Note: the PDK is modified. The flow below ran on ASAP7 with modified .lib files, in which the cells' delays, pin capacitances and power were randomly rescaled. The results are therefore not those of the original ASAP7. The other PDK files (.lef, .gds, wire RC) are unchanged.

==> config.mk <==
export PLATFORM = asap7
export DESIGN_NAME = piso_128bit
export DESIGN_NICKNAME = d
export VERILOG_FILES = /design/src/rtl/piso_128bit.sv
export SDC_FILE = /design/constraint.sdc
export NUM_CORES = 1
export LEC_CHECK = 0
export CORE_MARGIN = 0.75
export CORE_UTILIZATION = 60
export CORNER = WC
export DETAILED_ROUTE_END_ITERATION = 7
export DONT_BUFFER_PORTS = 1
export PLACE_DENSITY = 0.83
export SLEW_MARGIN = 20
export SYNTH_ARGS = -nofsm -noshare
export SYNTH_HDL_FRONTEND = slang
export SYNTH_SLANG_ARGS = --single-unit
export WC_NLDM_LIB_FILES = /design/modified/asap7sc7p5t_AO_RVT_SS_nldm_211120.lib /design/modified/asap7sc7p5t_INVBUF_RVT_SS_nldm_220122.lib /design/modified/asap7sc7p5t_OA_RVT_SS_nldm_211120.lib /design/modified/asap7sc7p5t_SIMPLE_RVT_SS_nldm_211120.lib /design/modified/asap7sc7p5t_SEQ_RVT_SS_nldm_220123.lib
==> constraint.sdc <==
# times in ps, capacitances in fF
create_clock -name clk -period 415 [get_ports clk]
set_input_delay 41.5 -clock clk [delete_from_list [all_inputs] [get_ports clk]]
set_output_delay 41.5 -clock clk [all_outputs]
set_load 1 [all_outputs]
==> src/rtl/piso_128bit.sv <==
// Parallel-in serial-out shifter: loads a WIDTH-bit word in one edge, then emits it one bit per clock.
// Optional macro PISO_STATUS_EN adds the busy/done status ports.
module piso_128bit #(
  parameter int WIDTH     = 128,
  parameter bit MSB_FIRST = 1'b1
) (
  input  logic             clk,
  input  logic             reset_n,
  input  logic             WR_EN,
  input  logic [WIDTH-1:0] parallel_in,
  output logic             serial_out
`ifdef PISO_STATUS_EN
  ,
  output logic             busy,
  output logic             done
`endif
);

  localparam int CNT_W = $clog2(WIDTH + 1);
  localparam logic [CNT_W-1:0] FULL_CNT = CNT_W'(WIDTH);
  localparam logic [CNT_W-1:0] ONE_CNT  = CNT_W'(1);

  logic [WIDTH-1:0] shift_reg;
  logic [WIDTH-1:0] shift_next;
  logic [CNT_W-1:0] bit_cnt;
  logic [CNT_W-1:0] cnt_next;

  // NOTE: every output of this block gets a default first, so no path can infer a latch.
  always_comb begin
    shift_next = shift_reg;
    cnt_next   = bit_cnt;
    if (WR_EN) begin
      shift_next = parallel_in;
      cnt_next   = FULL_CNT;
    end else if (bit_cnt != '0) begin
      // Zero fill leaves the register all-zero after the last bit, which keeps serial_out low when idle.
      shift_next = MSB_FIRST ? {shift_reg[WIDTH-2:0], 1'b0} : {1'b0, shift_reg[WIDTH-1:1]};
      cnt_next   = bit_cnt - ONE_CNT;
    end
  end

  // NOTE: state registers use non-blocking assignments so every flop samples pre-edge values.
  always_ff @(posedge clk) begin
    if (!reset_n) begin
      shift_reg <= '0;
      bit_cnt   <= '0;
    end else begin
      shift_reg <= shift_next;
      bit_cnt   <= cnt_next;
    end
  end

  assign serial_out = MSB_FIRST ? shift_reg[WIDTH-1] : shift_reg[0];

`ifdef PISO_STATUS_EN
  logic done_next;

  // Only a natural 1->0 shift ends a word; reloads and resets truncate silently.
  assign done_next = !WR_EN && (bit_cnt == ONE_CNT);

  always_ff @(posedge clk) begin
    if (!reset_n) begin
      busy <= 1'b0;
      done <= 1'b0;
    end else begin
      busy <= (cnt_next != '0);
      done <= done_next;
    end
  end
`endif

endmodule

==> asap7_excerpts/config.mk <==
# From asap7/config.mk (excerpt)
# The design's config.mk overrides what is set with ?=.
export DONT_USE_CELLS          = *x1p*_ASAP7* *xp*_ASAP7*
export DONT_USE_CELLS          += SDF* ICG*
export PLACE_DENSITY ?= 0.60
export MIN_ROUTING_LAYER       ?= M2
export MIN_CLK_ROUTING_LAYER   ?= M4
export MAX_ROUTING_LAYER       ?= M7
==> asap7_excerpts/tech.lef <==
# From asap7/lef/asap7_tech_1x_201209.lef (excerpt)
LAYER M2
  TYPE ROUTING ;
  DIRECTION HORIZONTAL ;
  WIDTH 0.018 ;
  PITCH 0.045 0.036 ;
END M2
LAYER M3
  TYPE ROUTING ;
  DIRECTION VERTICAL ;
  PITCH 0.036 ;
  WIDTH 0.018 ;
END M3
LAYER M4
  TYPE ROUTING ;
  DIRECTION HORIZONTAL ;
  PITCH 0.048 ;
  WIDTH 0.024 ;
END M4
LAYER M5
  TYPE ROUTING ;
  DIRECTION VERTICAL ;
  PITCH 0.048 ;
  WIDTH 0.024 ;
END M5
LAYER M6
  TYPE ROUTING ;
  DIRECTION HORIZONTAL ;
  PITCH 0.064 ;
  WIDTH 0.032 ;
END M6
LAYER M7
  TYPE ROUTING ;
  DIRECTION VERTICAL ;
  PITCH 0.064 ;
  WIDTH 0.032 ;
  TYPE ROUTING ;
  DIRECTION VERTICAL ;
END M7
# From asap7/lef/asap7sc7p5t_28_R_1x_220121a.lef (excerpt)
SITE asap7sc7p5t
  CLASS CORE ;
  SIZE 0.054 BY 0.270 ;
END asap7sc7p5t
==> asap7_excerpts/setRC.tcl <==
# From asap7/setRC.tcl (excerpt)
# Resistance in kohm and capacitance in fF, per um of wire. Final timing uses extracted values instead.
set_layer_rc -layer M2 -resistance 4.62311E-02 -capacitance 1.84542E-01
set_layer_rc -layer M3 -resistance 3.63251E-02 -capacitance 1.53955E-01
set_layer_rc -layer M4 -resistance 2.03083E-02 -capacitance 1.89434E-01
set_layer_rc -layer M5 -resistance 1.93005E-02 -capacitance 1.71593E-01
set_layer_rc -layer M6 -resistance 1.18619E-02 -capacitance 1.76146E-01
set_layer_rc -layer M7 -resistance 1.25311E-02 -capacitance 1.47030E-01
set_wire_rc -signal -resistance 3.23151E-02 -capacitance 1.73323E-01
set_wire_rc -clock -resistance 5.13971E-02 -capacitance 1.44549E-01
==> asap7_excerpts/modified/cells.lib <==
/* Modified .lib (not the original ASAP7 values) */
/* Excerpt of the modified library that the flow read. It holds, for a selection of cell families,
   the type with the most total area after synthesis (run 1). Some cells of the worst setup path
   after layout (run 1) are included. Delay tables are given for some arcs of that path, cut to the
   rows and columns near its slews and loads. Where several tables fit an arc's edges, the slowest
   sets its delay; tables that set no delay on this path are left out. The other tables are samples,
   cut to their first index points. All files have the units and conditions of the first. Other
   cells, attributes and tables are omitted. */
/* /design/modified/asap7sc7p5t_AO_RVT_SS_nldm_211120.lib (modified) */
library (asap7sc7p5t_AO_RVT_SS_nldm_211120) {
  delay_model : table_lookup;
  capacitive_load_unit (1,ff);
  leakage_power_unit : "1pW";
  time_unit : "1ps";
  voltage_unit : "1V";
  nom_voltage : 0.63;
  lu_table_template (delay_template_7x7_x1) {
    variable_1 : input_net_transition;
    variable_2 : total_output_net_capacitance;
  }
  power_lut_template (power_template_7x7_x1) {
    variable_1 : input_transition_time;
    variable_2 : total_output_net_capacitance;
  }
  cell (AO32x1_ASAP7_75t_R) {
    area : 0.11664;
    leakage_power () {
      value : 4166.92;
    }
    pin (Y) {
      direction : output;
      function : "(A1 * A2 * A3) + (B1 * B2)";
      timing () {
        related_pin : "A3";
        timing_sense : positive_unate;
        timing_type : combinational;
        when : "(A1 * A2 * B1 * !B2)";
        cell_fall (delay_template_7x7_x1) {
          index_1 ("20, 40");
          index_2 ("0.72, 1.44");
          values ( \
            "38.2989, 42.4791", \
            "42.2682, 46.4533" \
          );
        }
      }
      internal_power () {
        related_pin : "B2";
        when : "(!A1 * !A2 * !A3 * B1)";
        rise_power (power_template_7x7_x1) {
          index_1 ("5, 10, 20");
          index_2 ("0.72, 1.44");
          values ( \
            "0.0606475, 0.0625189", \
            "0.0596138, 0.061563", \
            "0.0582084, 0.0599478" \
          );
        }
      }
    }
    pin (A1) {
      direction : input;
      capacitance : 0.593062;
      rise_capacitance : 0.589415;
      fall_capacitance : 0.593062;
    }
    pin (A2) {
      direction : input;
      capacitance : 0.486225;
      rise_capacitance : 0.486225;
      fall_capacitance : 0.482818;
    }
    pin (A3) {
      direction : input;
      capacitance : 0.547566;
      rise_capacitance : 0.547566;
      fall_capacitance : 0.542714;
    }
    pin (B1) {
      direction : input;
      capacitance : 0.527548;
      rise_capacitance : 0.527548;
      fall_capacitance : 0.527249;
    }
    pin (B2) {
      direction : input;
      capacitance : 0.473829;
      rise_capacitance : 0.473829;
      fall_capacitance : 0.468508;
    }
  }
}
/* /design/modified/asap7sc7p5t_INVBUF_RVT_SS_nldm_220122.lib (modified) */
library (asap7sc7p5t_INVBUF_RVT_SS_nldm_211120) {
  lu_table_template (delay_template_7x7_x1) {
    variable_1 : input_net_transition;
    variable_2 : total_output_net_capacitance;
  }
  cell (BUFx24_ASAP7_75t_R) {
    area : 0.4374;
    pin (Y) {
      direction : output;
      function : "A";
      timing () {
        related_pin : "A";
        timing_sense : positive_unate;
        timing_type : combinational;
        cell_rise (delay_template_7x7_x1) {
          index_1 ("40, 80, 160");
          index_2 ("23.04, 46.08, 92.16");
          values ( \
            "34.2411, 40.0659, 50.5612", \
            "43.3415, 49.2568, 59.7795", \
            "56.1653, 62.3334, 72.9426" \
          );
        }
      }
    }
    pin (A) {
      direction : input;
      capacitance : 2.66649;
      rise_capacitance : 2.66649;
      fall_capacitance : 2.6632;
    }
  }
  cell (BUFx2_ASAP7_75t_R) {
    area : 0.0729;
    leakage_power () {
      value : 3545.49;
    }
    pin (Y) {
      direction : output;
      function : "A";
      timing () {
        related_pin : "A";
        timing_sense : positive_unate;
        timing_type : combinational;
        cell_fall (delay_template_7x7_x1) {
          index_1 ("10, 20, 40");
          index_2 ("1.44, 2.88");
          values ( \
            "20.833, 24.1218", \
            "23.4005, 26.701", \
            "28.3923, 31.6983" \
          );
        }
      }
    }
    pin (A) {
      direction : input;
      capacitance : 0.61793;
      rise_capacitance : 0.61793;
      fall_capacitance : 0.617777;
    }
  }
  cell (INVx1_ASAP7_75t_R) {
    area : 0.04374;
    leakage_power () {
      value : 912.234;
    }
    pin (Y) {
      direction : output;
      function : "!A";
      timing () {
        related_pin : "A";
        timing_sense : negative_unate;
        timing_type : combinational;
        cell_rise (delay_template_7x7_x1) {
          index_1 ("5, 10, 20");
          index_2 ("0.72, 1.44, 2.88");
          values ( \
            "7.7501, 11.4062, 18.6254", \
            "9.13029, 12.8116, 20.0391", \
            "11.8638, 15.6225, 22.8662" \
          );
        }
      }
    }
    pin (A) {
      direction : input;
      capacitance : 0.763971;
      rise_capacitance : 0.763971;
      fall_capacitance : 0.763108;
    }
  }
}
/* /design/modified/asap7sc7p5t_OA_RVT_SS_nldm_211120.lib (modified) */
library (asap7sc7p5t_OA_RVT_SS_nldm_211120) {
  lu_table_template (delay_template_7x7_x1) {
    variable_1 : input_net_transition;
    variable_2 : total_output_net_capacitance;
  }
  cell (OA21x2_ASAP7_75t_R) {
    area : 0.10206;
    leakage_power () {
      value : 5091.19;
    }
    pin (Y) {
      direction : output;
      function : "(A1 * B) + (A2 * B)";
      timing () {
        related_pin : "A1";
        timing_sense : positive_unate;
        timing_type : combinational;
        cell_rise (delay_template_7x7_x1) {
          index_1 ("5, 10, 20");
          index_2 ("1.44, 2.88, 5.76");
          values ( \
            "24.4598, 29.1596, 37.3625", \
            "25.7, 30.4063, 38.6119", \
            "28.4964, 33.1802, 41.3921" \
          );
        }
      }
    }
    pin (A1) {
      direction : input;
      capacitance : 0.518135;
      rise_capacitance : 0.513414;
      fall_capacitance : 0.518135;
    }
    pin (A2) {
      direction : input;
      capacitance : 0.548353;
      rise_capacitance : 0.548353;
      fall_capacitance : 0.547566;
    }
    pin (B) {
      direction : input;
      capacitance : 0.536924;
      rise_capacitance : 0.536924;
      fall_capacitance : 0.530802;
    }
  }
}
/* /design/modified/asap7sc7p5t_SIMPLE_RVT_SS_nldm_211120.lib (modified) */
library (asap7sc7p5t_SIMPLE_RVT_SS_nldm_211120) {
  lu_table_template (delay_template_7x7_x1) {
    variable_1 : input_net_transition;
    variable_2 : total_output_net_capacitance;
  }
  power_lut_template (power_template_7x7_x1) {
    variable_1 : input_transition_time;
    variable_2 : total_output_net_capacitance;
  }
  cell (AND2x6_ASAP7_75t_R) {
    area : 0.17496;
    pin (Y) {
      direction : output;
      function : "(A * B)";
      timing () {
        related_pin : "B";
        timing_sense : positive_unate;
        timing_type : combinational;
        cell_rise (delay_template_7x7_x1) {
          index_1 ("40, 80, 160");
          index_2 ("23.04, 46.08");
          values ( \
            "65.3409, 90.083", \
            "76.2205, 100.913", \
            "90.7223, 115.479" \
          );
        }
      }
    }
    pin (A) {
      direction : input;
      capacitance : 1.14251;
      rise_capacitance : 1.14251;
      fall_capacitance : 1.11967;
    }
    pin (B) {
      direction : input;
      capacitance : 1.09745;
      rise_capacitance : 1.09745;
      fall_capacitance : 1.0972;
    }
  }
  cell (AND3x1_ASAP7_75t_R) {
    area : 0.08748;
    leakage_power () {
      value : 2744.2;
    }
    pin (Y) {
      direction : output;
      function : "(A * B * C)";
    }
    pin (A) {
      direction : input;
      capacitance : 0.658402;
      rise_capacitance : 0.656455;
      fall_capacitance : 0.658402;
    }
    pin (B) {
      direction : input;
      capacitance : 0.61336;
      rise_capacitance : 0.61336;
      fall_capacitance : 0.602381;
    }
    pin (C) {
      direction : input;
      capacitance : 0.612412;
      rise_capacitance : 0.612412;
      fall_capacitance : 0.599311;
    }
  }
  cell (AND5x2_ASAP7_75t_R) {
    area : 0.2916;
    pin (Y) {
      direction : output;
      function : "(A * B * C * D * E)";
      timing () {
        related_pin : "B";
        timing_sense : positive_unate;
        timing_type : combinational;
        cell_rise (delay_template_7x7_x1) {
          index_1 ("20, 40, 80");
          index_2 ("5.76, 11.52");
          values ( \
            "69.3663, 89.6422", \
            "74.025, 94.2966", \
            "82.7336, 103.079" \
          );
        }
      }
    }
    pin (A) {
      direction : input;
      capacitance : 1.11698;
      rise_capacitance : 1.11388;
      fall_capacitance : 1.11698;
    }
    pin (B) {
      direction : input;
      capacitance : 1.06212;
      rise_capacitance : 1.06212;
      fall_capacitance : 1.02507;
    }
    pin (C) {
      direction : input;
      capacitance : 1.09478;
      rise_capacitance : 1.09478;
      fall_capacitance : 1.05696;
    }
    pin (D) {
      direction : input;
      capacitance : 1.05838;
      rise_capacitance : 1.05838;
      fall_capacitance : 1.01179;
    }
    pin (E) {
      direction : input;
      capacitance : 1.04168;
      rise_capacitance : 1.04168;
      fall_capacitance : 0.996234;
    }
  }
  cell (NAND2x1_ASAP7_75t_R) {
    area : 0.08748;
    leakage_power () {
      value : 1723.63;
    }
    pin (Y) {
      direction : output;
      function : "(!A) + (!B)";
      timing () {
        related_pin : "B";
        timing_sense : negative_unate;
        timing_type : combinational;
        cell_fall (delay_template_7x7_x1) {
          index_1 ("160, 320");
          index_2 ("0.72, 1.44");
          values ( \
            "21.8471, 29.2845", \
            "26.6805, 36.8201" \
          );
        }
      }
      internal_power () {
        related_pin : "B";
        rise_power (power_template_7x7_x1) {
          index_1 ("5, 10, 20");
          index_2 ("0.72, 1.44, 2.88");
          values ( \
            "0.0944487, 0.097403, 0.099552", \
            "0.0905697, 0.0942688, 0.0968308", \
            "0.0875576, 0.0895529, 0.0932879" \
          );
        }
      }
    }
    pin (A) {
      direction : input;
      capacitance : 1.30411;
      rise_capacitance : 1.30411;
      fall_capacitance : 1.25831;
    }
    pin (B) {
      direction : input;
      capacitance : 1.30347;
      rise_capacitance : 1.30334;
      fall_capacitance : 1.30347;
    }
  }
  cell (NOR2x1_ASAP7_75t_R) {
    area : 0.08748;
    leakage_power () {
      value : 3259.6;
    }
    pin (Y) {
      direction : output;
      function : "(!A * !B)";
      timing () {
        related_pin : "A";
        timing_sense : negative_unate;
        timing_type : combinational;
        cell_rise (delay_template_7x7_x1) {
          index_1 ("5, 10");
          index_2 ("0.72, 1.44");
          values ( \
            "13.2475, 17.6651", \
            "14.798, 19.2483" \
          );
        }
      }
    }
    pin (A) {
      direction : input;
      capacitance : 0.977813;
      rise_capacitance : 0.949616;
      fall_capacitance : 0.977813;
    }
    pin (B) {
      direction : input;
      capacitance : 0.99388;
      rise_capacitance : 0.99388;
      fall_capacitance : 0.992088;
    }
  }
  cell (OR2x2_ASAP7_75t_R) {
    area : 0.08748;
    leakage_power () {
      value : 2531.06;
    }
    pin (Y) {
      direction : output;
      function : "(A) + (B)";
      timing () {
        related_pin : "A";
        timing_sense : positive_unate;
        timing_type : combinational;
        cell_rise (delay_template_7x7_x1) {
          index_1 ("5, 10, 20");
          index_2 ("1.44, 2.88, 5.76");
          values ( \
            "19.8785, 23.922, 31.2403", \
            "21.3135, 25.3531, 32.6945", \
            "24.0325, 28.0617, 35.3854" \
          );
        }
      }
    }
    pin (A) {
      direction : input;
      capacitance : 0.662248;
      rise_capacitance : 0.6505;
      fall_capacitance : 0.662248;
    }
    pin (B) {
      direction : input;
      capacitance : 0.681549;
      rise_capacitance : 0.681549;
      fall_capacitance : 0.680141;
    }
  }
  cell (XNOR2x2_ASAP7_75t_R) {
    area : 0.16038;
    leakage_power () {
      value : 8691.89;
    }
    pin (Y) {
      direction : output;
      function : "(A * B) + (!A * !B)";
      timing () {
        related_pin : "A";
        timing_sense : positive_unate;
        timing_type : combinational;
        when : "B";
        cell_rise (delay_template_7x7_x1) {
          index_1 ("5, 10");
          index_2 ("1.44, 2.88");
          values ( \
            "20.6246, 24.4308", \
            "21.4805, 25.2881" \
          );
        }
      }
    }
    pin (A) {
      direction : input;
      capacitance : 1.29013;
      rise_capacitance : 1.28897;
      fall_capacitance : 1.29013;
    }
    pin (B) {
      direction : input;
      capacitance : 1.22807;
      rise_capacitance : 1.22807;
      fall_capacitance : 1.10632;
    }
  }
}
/* /design/modified/asap7sc7p5t_SEQ_RVT_SS_nldm_220123.lib (modified) */
library (asap7sc7p5t_SEQ_RVT_SS_nldm_220123) {
  lu_table_template (delay_template_7x7) {
    variable_1 : input_net_transition;
    variable_2 : total_output_net_capacitance;
  }
  power_lut_template (passive_power_template_7x1) {
    variable_1 : input_transition_time;
  }
  cell (DFFHQNx1_ASAP7_75t_R) {
    area : 0.2916;
    leakage_power () {
      value : 6390.93;
    }
    pin (QN) {
      direction : output;
      function : "IQN";
      timing () {
        related_pin : "CLK";
        timing_sense : non_unate;
        timing_type : rising_edge;
        cell_rise (delay_template_7x7) {
          index_1 ("10, 20");
          index_2 ("1.44, 2.88, 5.76");
          values ( \
            "64.2359, 74.5007, 91.8088", \
            "67.2497, 77.5106, 94.8256" \
          );
        }
      }
    }
    pin (CLK) {
      direction : input;
      capacitance : 0.598495;
      rise_capacitance : 0.5984;
      fall_capacitance : 0.598495;
      internal_power () {
        when : "(!D * !QN)";
        fall_power (passive_power_template_7x1) {
          index_1 ("5, 10, 20");
          values ( \
            "0.361042, 0.359359, 0.356082" \
          );
        }
      }
    }
    pin (D) {
      direction : input;
      capacitance : 0.703133;
      rise_capacitance : 0.703133;
      fall_capacitance : 0.695;
    }
    ff (IQN,IQNN) {
      clocked_on : "CLK";
      next_state : "!D";
    }
  }
}
# results with the modified .lib
# Word-level counts from Yosys, hierarchy flattened

Index checks and enable logic that the tools add are counted.

Bits in registers: 136
Input port bits: 131
Word-level logic and storage cells: 12

$add $sub $neg: 1
Mux-type cells: 4
Bitwise operators: 1
Reductions and logical operators: 3

Operator list:

| kind                  | number |
|---|---|
| $mux W128             | 2 |
| $mux W8               | 2 |
| $reduce_bool A8 Y1    | 1 |
| $sub A8 B1 Y8 const B | 1 |
| $reduce_bool A2 Y1    | 1 |
| $reduce_or A2 Y1      | 1 |
| $not A1 Y1            | 1 |

# Logic depth before layout (Yosys ltp)

Gate-level depths: netlist (run 1).

Word-level depth: 3
Depth in mapped cells: 6
Mapped depth without buffers: 4

# Worst setup path before layout (run 1)

Ideal clock, no wire load.

Path kind: register to register
Start point: reg bit_cnt[0]
End point: reg shift_reg[28]
Library setup time: 24.0 ps
Arrival time: 300.7 ps
Data required time: 391.0 ps
Slack: 90.3 ps
Stages on the path, launching flop included: 7
Path buffers: 2
Period minus slack after synthesis: 324.7 ps
Path through: DFFHQNx1 AND5x2 NAND2x1 BUFx3 BUFx3 NAND2x1 AO32x1

Word-level cells in the longest chain between the ends: 2

Ends and longest elaborated chain:

| element                             | line | text |
|---|---|---|
| start: declaration                  | 25   | `logic [CNT_W-1:0] bit_cnt;` |
| start signal: assignment            | 49   | `bit_cnt <= cnt_next;` |
| $reduce_bool A8 Y1                  | 35   | `end else if (bit_cnt != '0) begin` |
| $reduce_bool A2 Y1 (no source line) | -    |  |
| end signal: assignment              | 48   | `shift_reg <= shift_next;` |
| end: declaration                    | 23   | `logic [WIDTH-1:0] shift_reg;` |

No other way between the ends.
A chain may end at the register's enable or synchronous reset.

# Final worst setup path (run 1)

Start point: reg bit_cnt[1]
End point: reg shift_reg[87]

Same word-level chain as after synthesis.

# The excerpt's cells in the synthesized netlist (run 1)

Cells by type:

| cell             | number | area of all instances (um^2) |
|---|---|---|
| DFFHQNx1         | 136    | 39.658 |
| NAND2x1          | 252    | 22.045 |
| AO32x1           | 125    | 14.580 |
| BUFx2            | 34     | 2.479 |
| AND3x1           | 8      | 0.700 |
| OA21x2           | 3      | 0.306 |
| AND5x2           | 1      | 0.292 |
| INVx1            | 6      | 0.262 |
| NOR2x1           | 2      | 0.175 |
| XNOR2x2          | 1      | 0.160 |
| OR2x2            | 1      | 0.087 |
| other types (13) | 40     | 4.709 |
| total            | 609    | 85.453 |

# Slew, load and delay along the final worst setup path (run 1)

Loads are pin plus wire capacitance. Wire resistance can move a delay away from a plain table lookup.

Path kind: register to register
Clock arrival at the launching flip-flop: 90.2 ps

Arc by arc:

| cell     | timing arc | edge in and out | wire delay to the input (ps) | slew at the input (ps) | fanout | load (fF) | cell delay (ps) | arrival at the output (ps) |
|---|---|---|---|---|---|---|---|---|
| DFFHQNx1 | CLK -> QN  | rise -> rise    | 0.0                          | 17.4                   | 5      | 5.11      | 90.0            | 180.2 |
| AND5x2   | B -> Y     | rise -> rise    | 0.3                          | 75.0                   | 5      | 4.73      | 77.9            | 258.3 |
| AND2x6   | B -> Y     | rise -> rise    | 0.3                          | 48.3                   | 15     | 23.46     | 65.4            | 324.0 |
| BUFx24   | A -> Y     | rise -> rise    | 1.9                          | 68.6                   | 56     | 81.17     | 39.7            | 365.6 |
| NAND2x1  | B -> Y     | rise -> fall    | 55.9                         | 177.8                  | 1      | 1.08      | 26.2            | 447.7 |
| AO32x1   | A3 -> Y    | fall -> fall    | 0.2                          | 34.6                   | 1      | 1.00      | 42.8            | 490.7 |
| BUFx2    | A -> Y     | fall -> fall    | 0.1                          | 18.9                   | 1      | 0.91      | 21.9            | 512.7 |

Arrival time: 512.8 ps
Data required time: 498.3 ps
Slack: -14.5 ps

# results with the modified .lib
==> results of run 1 <==
logic make-up (layout without fill, tap and decap cells):
| kind of cell | count (synthesis) | after routing | synth area share |
|---|---|---|---|
| flip-flops | 136 | 136 | 0.464 |
| buffers and inverters | 62 | 351 | 0.0631 |
| AO/OA/AOI/OAI | 137 | 137 | 0.187 |
| XOR/XNOR | 2 | 2 | 0.00375 |
| AND/OR/NAND/NOR | 272 | 272 | 0.282 |
Yosys cell counts:
master / number / area [um^2]
OAI21x1_ASAP7_75t_R: 1 / 0.117
NOR2x1_ASAP7_75t_R: 2 / 0.175
XOR2x2_ASAP7_75t_R: 1 / 0.160
AOI21x1_ASAP7_75t_R: 2 / 0.233
XNOR2x2_ASAP7_75t_R: 1 / 0.160
BUFx2_ASAP7_75t_R: 34 / 2.48
BUFx4f_ASAP7_75t_R: 1 / 0.117
OA21x2_ASAP7_75t_R: 3 / 0.306
BUFx3_ASAP7_75t_R: 9 / 0.787
OA211x2_ASAP7_75t_R: 1 / 0.117
INVx1_ASAP7_75t_R: 6 / 0.262
AO221x1_ASAP7_75t_R: 2 / 0.292
AND2x2_ASAP7_75t_R: 5 / 0.437
AO32x1_ASAP7_75t_R: 125 / 14.6
AOI211x1_ASAP7_75t_R: 1 / 0.175
AND5x2_ASAP7_75t_R: 1 / 0.292
OR2x2_ASAP7_75t_R: 1 / 0.0875
BUFx6f_ASAP7_75t_R: 12 / 1.75
AND4x1_ASAP7_75t_R: 2 / 0.204
AO21x1_ASAP7_75t_R: 2 / 0.175
DFFHQNx1_ASAP7_75t_R: 136 / 39.7
AND2x4_ASAP7_75t_R: 1 / 0.146
NAND2x1_ASAP7_75t_R: 252 / 22.0
AND3x1_ASAP7_75t_R: 8 / 0.700
timing repair:
action                                  4_1_cts  5_1_grt
hold buffers                                138      165
setup buffers                                 0        0
resized for setup                             0        1
hold endpoints to repair                    131      129
endpoints found under the setup margin        0       13
power by group:
group | internal, mW | leakage (nW) | switching, mW
Clock | 0.0908 | 163 | 0.144
Sequential | 0.325 | 774 | 0.0662
Combinational | 0.147 | 1490 | 0.332
Total | 0.563 | 2430 | 0.542
per-stage QoR:
stage | setup TNS [ps] | power, mW | util | hold slack, ps | area, um^2
2_1_floorplan | 0 | 0.775 | - | 45.6 | 85.5
3_3_place_gp | 0 | 0.794 | 0.618 | 46.0 | 85.3
3_5_place_dp | 0 | 0.803 | 0.618 | 46.3 | 85.3
4_1_cts | 0 | 1.06 | 0.725 | -45.1 | 100
5_1_grt | 0 | 1.14 | 0.812 | -29.7 | 112
6_report | -62.3 | 1.11 | 0.812 | -24.1 | 112
path summary, 6_finish.rpt:
check                                startpoint            end  slack, ps  depth (start not counted)
worst max-delay path                 bit_cnt[1]  shift_reg[87]        -14                          6
worst min register to register    shift_reg[84]  shift_reg[85]         92                          2
worst min-delay path            parallel_in[68]  shift_reg[68]        -24                          2
worst max register to register       bit_cnt[1]  shift_reg[87]        -14                          6
routing by layer:
metal,up-vias,GRT usage,part of all wire
M1,2736,-,-
M3,601,0.225,0.54
M2,3600,0.234,0.31
M7,-,0,0
M6,0,0,0
M5,0,0.0530,0.049
M4,123,0.0461,0.10
area by class of cell:
| cell class | count | share of cell area |
|---|---|---|
| well taps | 86 | 0.0224 |
| clock buffers | 25 | 0.0372 |
| repair buffers | 313 | 0.219 |
| clock inverters | 7 | 0.00442 |
| multi-input cells | 411 | 0.361 |
| flip-flops and latches | 136 | 0.354 |
| inverters | 6 | 0.00234 |
==> run summary, run 1 <==
The flow ran to the end, but the final reports show violations. The checks that failed: negative hold slack, negative setup slack. The signal on the critical path passes through AND5x2 -> AND2x6 -> BUFx24 -> NAND2x1 -> AO32x1 -> BUFx2.

After detailed routing, the total wire length is 1980 um. The run gives 24 as the unique cell type count in the Yosys netlist. The logs give 1070 um for the routed length on M3 and 984 for the final instance count without filler cells.

The total number of placement rows came out at 43. The critical path's top delay family was simple AND/OR/NAND/NOR gates. For the area taken by flip-flops and latches, the log shows 39.7 um^2.

The ratio of cells with drive above 1 in the final layout works out to 0.400. Setup repair after global routing left no endpoint under its margin. Worst endpoint data arrival time: 513 ps. The die height is 13.4 um, and the combined area of all synthesized cells is 85.5 um^2.

Prior to clock tree synthesis, the placed netlist has a worst setup slack of 46.7 ps. The M2 wire length came out at 606 um. In the layout the commonest cells are BUFx2_ASAP7_75t_R, NAND2x1_ASAP7_75t_R, DFFHQNx1_ASAP7_75t_R. The data required time of the critical path is 498 ps, and the least setup slack across all paths after layout is -14.5 ps. The run gives 205 um as the detailed-routed wire length on M4. The clock sink count was 136; the relative max-transition margin was 0.371.

Dividing the detail-routed wire length by the instance count gives 2.01 um. The number of flip-flops under the largest register name came out at 128. The count of endpoints failing setup in the final report was 9; the slew at the pin closest to its max-slew limit was 201 ps. The filler cells instantiated in the layout total 527. The wire length of the first global-routing pass was 2670 um; the reported leakage power was 2430 nW.

The net count after synthesis is 740, and the top fanout value on the critical path is 56. The half-perimeter wire length after placement was 968 um. The run gives 6.26 ps as the setup skew after layout. TritonCTS built the clock tree. The fraction of the yosys area taken by sequential cells is 0.464, and the via count of the first global-routing pass is 6060. The clock-pin slew reported for the worst setup and hold paths after clock tree synthesis is 17 ps, and the detailed router's first-iteration violation count is 281.

The worst min-delay path category was in -> reg. The count of buffers from port buffering came out at 0. 0 antenna diodes ended up in the layout. The logs give 91 ps for the later-pin clock latency in the skew report and 1 for the yosys synthesis warning count. On the worst path, the slowest cell contributes a delay of 90 ps. After global routing the overflow that remains totals 0. For the clock buffer count from CTS, the log shows 17.

Averaged over all synthesized cells, the footprint is 0.140 um^2. Type of element capturing the critical path: a flop. Leaving out fill and tap cells, the most frequent cell in the layout is BUFx2_ASAP7_75t_R. The die covers 180 um^2. The worst-case IR drop observed on VDD is 5890 uV. The cell with the biggest individual delay on the critical path was DFFHQNx1_ASAP7_75t_R. For this design the top-level I/O count stands at 132.

After detailed routing, the number of vias per cell comes to 7.17. Static timing analysis puts the maximum clock frequency at 2330 MHz. After synthesis the netlist holds a flip-flop and latch count of 136. The final weighted congestion in routability-driven placement is 0.570. The die is 13.4 um wide. The number of buffers and inverters on the critical path is 2.

After detailed routing, the number of remaining DRC violations is 0. The H-tree depth is 4. Compared with the post-synthesis result, the final layout area differs by 31.1%. The first TritonRoute pass finished after 5 iterations. Counting every instance in the synthesized netlist gives 609. The tools report the master cell of the clock root buffer as BUFx4_ASAP7_75t_R.

The number of hold violations in the final report was 71; the total power divided by cell area was 9890 mW/mm^2. The run gives 7060 as the detailed-route via count. For the worst slack on hold paths, the log shows -24.1 ps.

The overall global routing resource usage came out at 0.113. The worst setup path is of the reg -> reg kind. The logs give 0.620 for the starting density of the core and 2 for the clock tree buffer depth. Max-capacitance violation count: 0.

Final number of max-transition violations: 0. After detailed placement, the design holds a cell count of 649. The net count of the finished layout is 1016. The tools report the post-detailed-route count of antenna-violating nets as 0. Area of the core region: 138 um^2. The multi-input combinational cells in the finished layout cover a total of 40.4 um^2. Nature of the critical path startpoint: a flop.

The fraction of the cycle the final worst path needs is 1.03, and the maximum number of pins on one net before global-route repair is 85. The time the worst path needs with I/O delays and setup came out at 429 ps.
(Power assumes the default switching activity.)
==> run 2, diff against run 1 <==
==> constraint.sdc (replaced) <==
# times in ps, capacitances in fF
create_clock -name clk -period 415 [get_ports clk]
set_input_delay 20.75 -clock clk [delete_from_list [all_inputs] [get_ports clk]]
set_output_delay 20.75 -clock clk [all_outputs]
set_load 1 [all_outputs]
# results with the modified .lib
==> run summary, run 2 (synthesized netlist as in run 1, its figures left out) <==
The flow ran to the end, but the final reports show violations. Failing checks: negative hold slack, negative setup slack (unchanged). The area added between synthesis and finish was 30.1% (was 31.1%); the total power divided by cell area was 9770 mW/mm^2 (was 9890 mW/mm^2). For the clock tree buffer depth, the log shows 2 (unchanged). The die outline area is 180 um^2 (unchanged).

The overall global routing resource usage was 0.111 (was 0.113); the area of the multi-input gates was 40.4 um^2 (about the same). The part of the total power dissipated in the clock network was 0.211 (was 0.212); the later-pin clock latency in the skew report was 90 ps (was 91 ps). The upper clock frequency limit was 2340 MHz (was 2330 MHz). The switching share of power was 0.493 (was 0.490). Setup repair after global routing left no endpoint under its margin. The tools report the total wire length after detailed routing as 1930 um (was 1980 um). Setup fix buffers added after clock tree synthesis: 0 (unchanged). The width of the die is 13.4 um (unchanged). The worst endpoint data arrival time is 498 ps (was 513 ps), and the count of cells along the worst hold path is 2 (unchanged). The logs give 0 (unchanged) for the final number of max-transition violations and -12.5 ps (was -14.5 ps) for the least setup slack across all paths after layout. The logs give 1.09 mW (was 1.11 mW) for the overall power of the completed layout and 0.535 mW (was 0.542 mW) for the reported net switching power. The relative max-transition margin was 0.208 (was 0.371); the via count of the first global-routing pass was 5983 (was 6060). Half-perimeter wire length after placement: 964 um (was 968 um).

The count of endpoints failing setup in the final report was 9 (unchanged); the minimum setup slack among reg-to-reg paths was -12 ps (was -14 ps). The M3 global-route usage came out at 0.219 (was 0.225). For the clock buffer count from CTS, the log shows 17 (unchanged). The net count of the finished layout came out at 1014 (was 1016). The slew at the pin closest to its max-slew limit was 253 ps (was 201 ps). The tools report the number of cells upsized or downsized after cts as 0 (unchanged). The number of iterations in the first detailed-routing pass came out at 4 (was 5). Number of flip-flops under the largest register name: 128 (unchanged). The peak-usage layer in the global routing report is M2 (unchanged). The count of buffers from port buffering came out at 0 (unchanged). The time the worst path needs with I/O delays and setup works out to 427 ps (was 429 ps). The logs give 0.620 (unchanged) for the starting density of the core and 500 (was 527) for the filler cell count. The run gives 6430 uV (was 5890 uV) as the maximum VDD drop.

Most common cell after layout, fill and taps aside: BUFx2_ASAP7_75t_R (unchanged). The number of design rule violations left after detail routing came out at 0 (unchanged). The type of element capturing the critical path was a flop (unchanged). The combinational group share of total power was 0.428 (was 0.434). Wire length of the first global-routing pass: 2630 um (was 2670 um). The top-level I/O count came out at 132 (unchanged). The tools report the reported leakage power as 2360 nW (was 2430 nW).

Leading cell types in the layout, fill and taps excluded: BUFx2_ASAP7_75t_R, NAND2x1_ASAP7_75t_R, DFFHQNx1_ASAP7_75t_R (unchanged). The detailed-route via count is 7042 (was 7060), and the global-route track usage on M4 is 0.0379 (was 0.0461). The area taken by flip-flops and latches was 39.7 um^2 (unchanged). The ratio of cells with drive above 1 in the final layout is 0.398 (was 0.400), and the final core area utilization is 0.806 (was 0.812).

The tools report the detailed-routed wire length on M4 as 211 um (was 205 um). The sequential fraction of design power is 0.361 (was 0.354), and the fraction of the cycle the final worst path needs is 1.03 (about the same). The internal power of the cells was 0.548 mW (was 0.563 mW); the data required time of the critical path was 486 ps (was 498 ps). The total congestion overflow after global routing was 0 (unchanged). The post-detailed-route count of antenna-violating nets is 0 (unchanged). The nature of the critical path startpoint was a flop (unchanged).

The type of the worst setup path was reg -> reg (unchanged). TritonCTS built the clock tree. The run gives 136 (unchanged) as the clock sink count. Final weighted congestion in routability-driven placement: 0.563 (was 0.570). For the max-capacitance violation count, the log shows 0 (unchanged). The run gives 6.82 ps (was 6.26 ps) as the setup skew after layout.

Wire length per cell: 1.97 um (was 2.01 um). The detailed router's first-iteration violation count was 239 (was 281). The worst min-delay path category was in -> reg (unchanged). The top fanout value on the critical path was 69 (was 56). The master cell of the clock root buffer is BUFx4_ASAP7_75t_R (unchanged). The run gives 1010 um (was 1070 um) as the routed length on M3.

The mean number of vias per cell came out at 7.17 (about the same). Total number of placement rows: 43 (unchanged). The run gives 4 (unchanged) as the H-tree depth. The run gives 89 (was 71) as the number of hold violations in the final report. The number of buffers inserted by hold repair at cts is 138 (unchanged). The logs give 108 (was 85) for the maximum number of pins on one net before global-route repair and 620 um (was 606 um) for the M2 wire length. The clock-pin slew reported for the worst setup and hold paths after clock tree synthesis works out to 18 ps (was 17 ps). The tools report the number of inserted diodes as 0 (unchanged). The logs give 0.238 (was 0.234) for the M2 capacity usage during global routing and -60.4 ps (was -62.3 ps) for the setup total negative slack. The number of cells on the worst reg-to-reg path works out to 6 (unchanged). For the worst slack on hold paths, the log shows -44.7 ps (was -24.1 ps). The tools report the area of the core region as 138 um^2 (unchanged). The die height came out at 13.4 um (unchanged).
run 2: changes by cell type in the layout (fill, tap and decap cells not counted), moves of 2 or more:
cell                delta
BUFx10_ASAP7_75t_R     +4
BUFx24_ASAP7_75t_R     -3
BUFx4f_ASAP7_75t_R     -3
BUFx3_ASAP7_75t_R      -2
INVx2_ASAP7_75t_R      +2
run 2: cell type report:
cell class | count | area share
inverters | 6 | 0.00236
repair buffers | 311 | 0.215
well taps | 86 | 0.0226
multi-input cells | 411 | 0.363
clock buffers | 23 | 0.0350
flip-flops and latches | 136 | 0.357
clock inverters | 9 | 0.00538
run 2: through the flow:
| step | hold WS (ps) | instance area (um^2) | setup slack [ps] | instances |
|---|---|---|---|---|
| after global placement | 25.2 | 84.7 | 64.9 | 648 |
| final | -44.7 | 111 | -12.5 | 982 |
| after CTS | -65.4 | 99.2 | 35.7 | 818 |
| after detailed placement | 25.4 | 84.7 | 57.9 | 648 |
| after floorplan | 24.8 | 85.5 | 90.3 | 609 |
| after global routing | -49.6 | 111 | 8.73 | 982 |
run 2: per-layer routing:
layer  vias up  share of wire
M1        2732              -
M2        3650           0.32
M3         568           0.53
M4          92           0.11
M5           0          0.044
M6           0              0
M7           -              0
run 2: critical path: stages, from the launching register on:
cell and delay [ps]:
DFFHQNx1_ASAP7_75t_R 95, AND5x2_ASAP7_75t_R 75, NAND2x1_ASAP7_75t_R 30, BUFx10_ASAP7_75t_R 40
NAND2x1_ASAP7_75t_R 42, AO32x1_ASAP7_75t_R 37, BUFx2_ASAP7_75t_R 20
run 2: worst paths after layout:
check,start,endpoint
worst min-delay path,parallel_in[6],shift_reg[6]
worst min register to register,shift_reg[87],shift_reg[88]
worst max register to register,bit_cnt[0],shift_reg[55]
worst max-delay path,bit_cnt[0],shift_reg[55]
run 2: power groups by stage:
stage	sequential [mW]	clock [mW]	combinational, mW
floorplan	0.392	0	0.383
global placement	0.395	0	0.390
detailed placement	0.396	0	0.399
CTS	0.391	0.231	0.427
global route	0.396	0.241	0.483
finish	0.393	0.229	0.465
==> run 3, diff against run 2 <==
--- a/config.mk
+++ b/config.mk
@@ -6,11 +6,11 @@
 export NUM_CORES = 1
 export LEC_CHECK = 0
 export CORE_MARGIN = 0.75
-export CORE_UTILIZATION = 60
+export CORE_UTILIZATION = 42
 export CORNER = WC
 export DETAILED_ROUTE_END_ITERATION = 7
 export DONT_BUFFER_PORTS = 1
-export PLACE_DENSITY = 0.83
+export PLACE_DENSITY = 0.64
 export SLEW_MARGIN = 20
 export SYNTH_ARGS = -nofsm -noshare
 export SYNTH_HDL_FRONTEND = slang
# results with the modified .lib
==> run summary, run 3 (synthesized netlist as in run 1, its figures left out) <==
The most repeated library cell on the critical path is BUFx2_ASAP7_75t_R (was NAND2x1_ASAP7_75t_R). The standard cell area after detailed placement was 85.6 um^2 (was 84.7 um^2). Setup repair after global routing left no endpoint under its margin. The logs give 2600 uV (was 6430 uV) for the maximum VDD drop and 241 (was 239) for the detailed router's first-iteration violation count. The routed length on M3 is 932 um (was 1010 um), and the setup skew after layout is 7.87 ps (was 6.82 ps). The total power divided by cell area was 9570 mW/mm^2 (was 9770 mW/mm^2). The count of endpoints failing setup in the final report is 0 (was 9), and the area added between synthesis and finish is 33.3% (was 30.1%).

The width of the die came out at 15.8 um (was 13.4 um). TritonCTS built the clock tree. The count of buffers from port buffering came out at 0 (unchanged). The maximum number of pins on one net before global-route repair is 128 (was 108), and the area of the core region is 200 um^2 (was 138 um^2). The M2 wire length is 677 um (was 620 um).

The number of cells upsized or downsized after cts was 0 (unchanged); the final instance area was 114 um^2 (was 111 um^2). The top-level I/O count came out at 132 (unchanged). Most common cell after layout, fill and taps aside: BUFx2_ASAP7_75t_R (unchanged).

The H-tree depth was 4 (unchanged). Worst min-delay path category: in -> reg (unchanged). The tools report the later-pin clock latency in the skew report as 92 ps (was 90 ps).

Reported leakage power: 2440 nW (was 2360 nW). For the detailed-route via count, the log shows 6834 (was 7042). Number of flip-flops under the largest register name: 128 (unchanged). The final number of max-transition violations is 0 (unchanged). Number of hold violations in the final report: 81 (was 89). The overall global routing resource usage was 0.0824 (was 0.111); the number of cells on the critical path was 7 (was 6). The sum of buffers and inverters on the critical path works out to 3 (was 2).

Leading cell types in the layout, fill and taps excluded: BUFx2_ASAP7_75t_R, NAND2x1_ASAP7_75t_R, DFFHQNx1_ASAP7_75t_R (unchanged). The tools report the nature of the critical path startpoint as a flop (unchanged). The total congestion overflow after global routing is 0 (unchanged), and the die height is 15.8 um (was 13.4 um).

The tools report the type of element capturing the critical path as a flop (unchanged). The run gives 0.427 (was 0.620) as the starting density of the core. The number of inserted diodes is 0 (unchanged). The worst slack on hold paths came out at -47.3 ps (was -44.7 ps). The count of cells along the worst hold path was 2 (unchanged).

Fraction of the cycle the final worst path needs: 0.964 (was 1.03). The tools report the master cell of the clock root buffer as BUFx4_ASAP7_75t_R (unchanged). The via count of the first global-routing pass was 6159 (was 5983); the worst endpoint data arrival time was 484 ps (was 498 ps). The type of the worst setup path was reg -> reg (unchanged). The tools report the setup fix buffers added after clock tree synthesis as 0 (unchanged). The number of placed instances, taps included was 677 (was 648). Failing checks: negative hold slack (was negative hold slack, negative setup slack). The clock buffer count from CTS was 17 (unchanged). The clock-pin slew reported for the worst setup and hold paths after clock tree synthesis is 21 ps (was 18 ps), and the relative max-transition margin is 0.442 (was 0.208).

The final weighted congestion in routability-driven placement is 0.526 (was 0.563). The die outline area came out at 248 um^2 (was 180 um^2). The cell with the biggest individual delay on the critical path was DFFHQNx1_ASAP7_75t_R (unchanged).

The wire length of the first global-routing pass was 2680 um (was 2630 um). The stage delay of the slowest cell on the critical path works out to 90 ps (was 95 ps). The logs give 0 (unchanged) for the post-detailed-route count of antenna-violating nets and 1020 um (was 964 um) for the half-perimeter wire length after placement.

Setup total negative slack: 0 ps (was -60.4 ps). The wire length per cell was 1.79 um (was 1.97 um). The number of cells on the worst reg-to-reg path came out at 7 (was 6). The total number of placement rows came out at 52 (was 43). The number of design rule violations left after detail routing is 0 (unchanged), and the clock tree buffer depth is 2 (unchanged). The run gives 0 (unchanged) as the max-capacitance violation count. The upper clock frequency limit is 2500 MHz (was 2340 MHz).

The number of iterations in the first detailed-routing pass was 3 (was 4); the total wire length after detailed routing was 1840 um (was 1930 um). The tools report the detailed-routed wire length on M4 as 131 um (was 211 um). The top fanout value on the critical path was 19 (was 69). For the clock sink count, the log shows 136 (unchanged). The ratio of cells with drive above 1 in the final layout came out at 0.414 (was 0.398).

Ordered list of cells on the worst path: AND5x2 -> AND2x4 -> BUFx3 -> NAND2x1 -> AO32x1 -> BUFx2 -> BUFx2 (was AND5x2 -> NAND2x1 -> BUFx10 -> NAND2x1 -> AO32x1 -> BUFx2). The data required time of the critical path was 499 ps (was 486 ps); the slew at the pin closest to its max-slew limit was 178 ps (was 253 ps). The net count of the finished layout is 1039 (was 1014), and the mean number of vias per cell is 6.67 (was 7.17). The critical path's top delay family is simple AND/OR/NAND/NOR gates (unchanged).

The final instance count without filler cells is 1024 (was 982). Time the worst path needs with I/O delays and setup: 400 ps (was 427 ps). The run finished, with violations left.
## run 3: worst paths after layout
kind | slack [ps] | startpoint | to
setup / recovery | 15 | bit_cnt[1] | shift_reg[99]
hold reg to reg | 89 | shift_reg[3] | shift_reg[4]
setup reg to reg | 15 | bit_cnt[1] | shift_reg[99]
hold / removal | -47 | parallel_in[67] | shift_reg[67]
## run 3: worst reg2reg max path, stage by stage, from the launching register on
cell                  delay, ps
DFFHQNx1_ASAP7_75t_R         90
AND5x2_ASAP7_75t_R           78
AND2x4_ASAP7_75t_R           73
BUFx3_ASAP7_75t_R            55
NAND2x1_ASAP7_75t_R          17
AO32x1_ASAP7_75t_R           38
BUFx2_ASAP7_75t_R            21
BUFx2_ASAP7_75t_R            19
## run 3: what timing repair did
action,in CTS,in global routing
hold endpoints to repair,135,131
setup endpoints to repair,0,0
hold buffers,143,171
## run 3: through the flow
| stage | power, mW | util | hold WS [ps] | worst slack, ps |
|---|---|---|---|---|
| 3_5_place_dp | 0.802 | 0.428 | 25.9 | 49.9 |
| 5_1_grt | 1.13 | 0.569 | -53.6 | 2.56 |
| 3_3_place_gp | 0.794 | 0.428 | 25.7 | 56.4 |
| 2_1_floorplan | 0.775 | - | 24.8 | 90.3 |
| 4_1_cts | 1.07 | 0.503 | -67.2 | 30.5 |
| 6_report | 1.09 | 0.569 | -47.3 | 15.1 |
## run 3: power by group
part	switching [mW]	leakage [nW]	internal (mW)	total, mW
combinational	0.323	1500	0.134	0.459
clock	0.153	159	0.0882	0.242
sequential	0.0648	774	0.325	0.390
total	0.541	2440	0.547	1.09
## run 3: cell type report
cell class / count / area (um^2)
fillers: 916 / 86.2
multi-input cells: 411 / 40.4
flip-flops and latches: 136 / 39.7
repair buffers: 336 / 26.0
clock buffers: 20 / 3.72
well taps: 104 / 3.03
clock inverters: 11 / 0.889
inverters: 6 / 0.262
## run 3: metal layers
metal,global-route usage,vias up,share of wire
M5,0.0404,0,0.052
M4,0.0281,98,0.071
M7,0,-,0
M1,-,2781,-
M3,0.161,380,0.51
M6,0,0,0
M2,0.174,3575,0.37
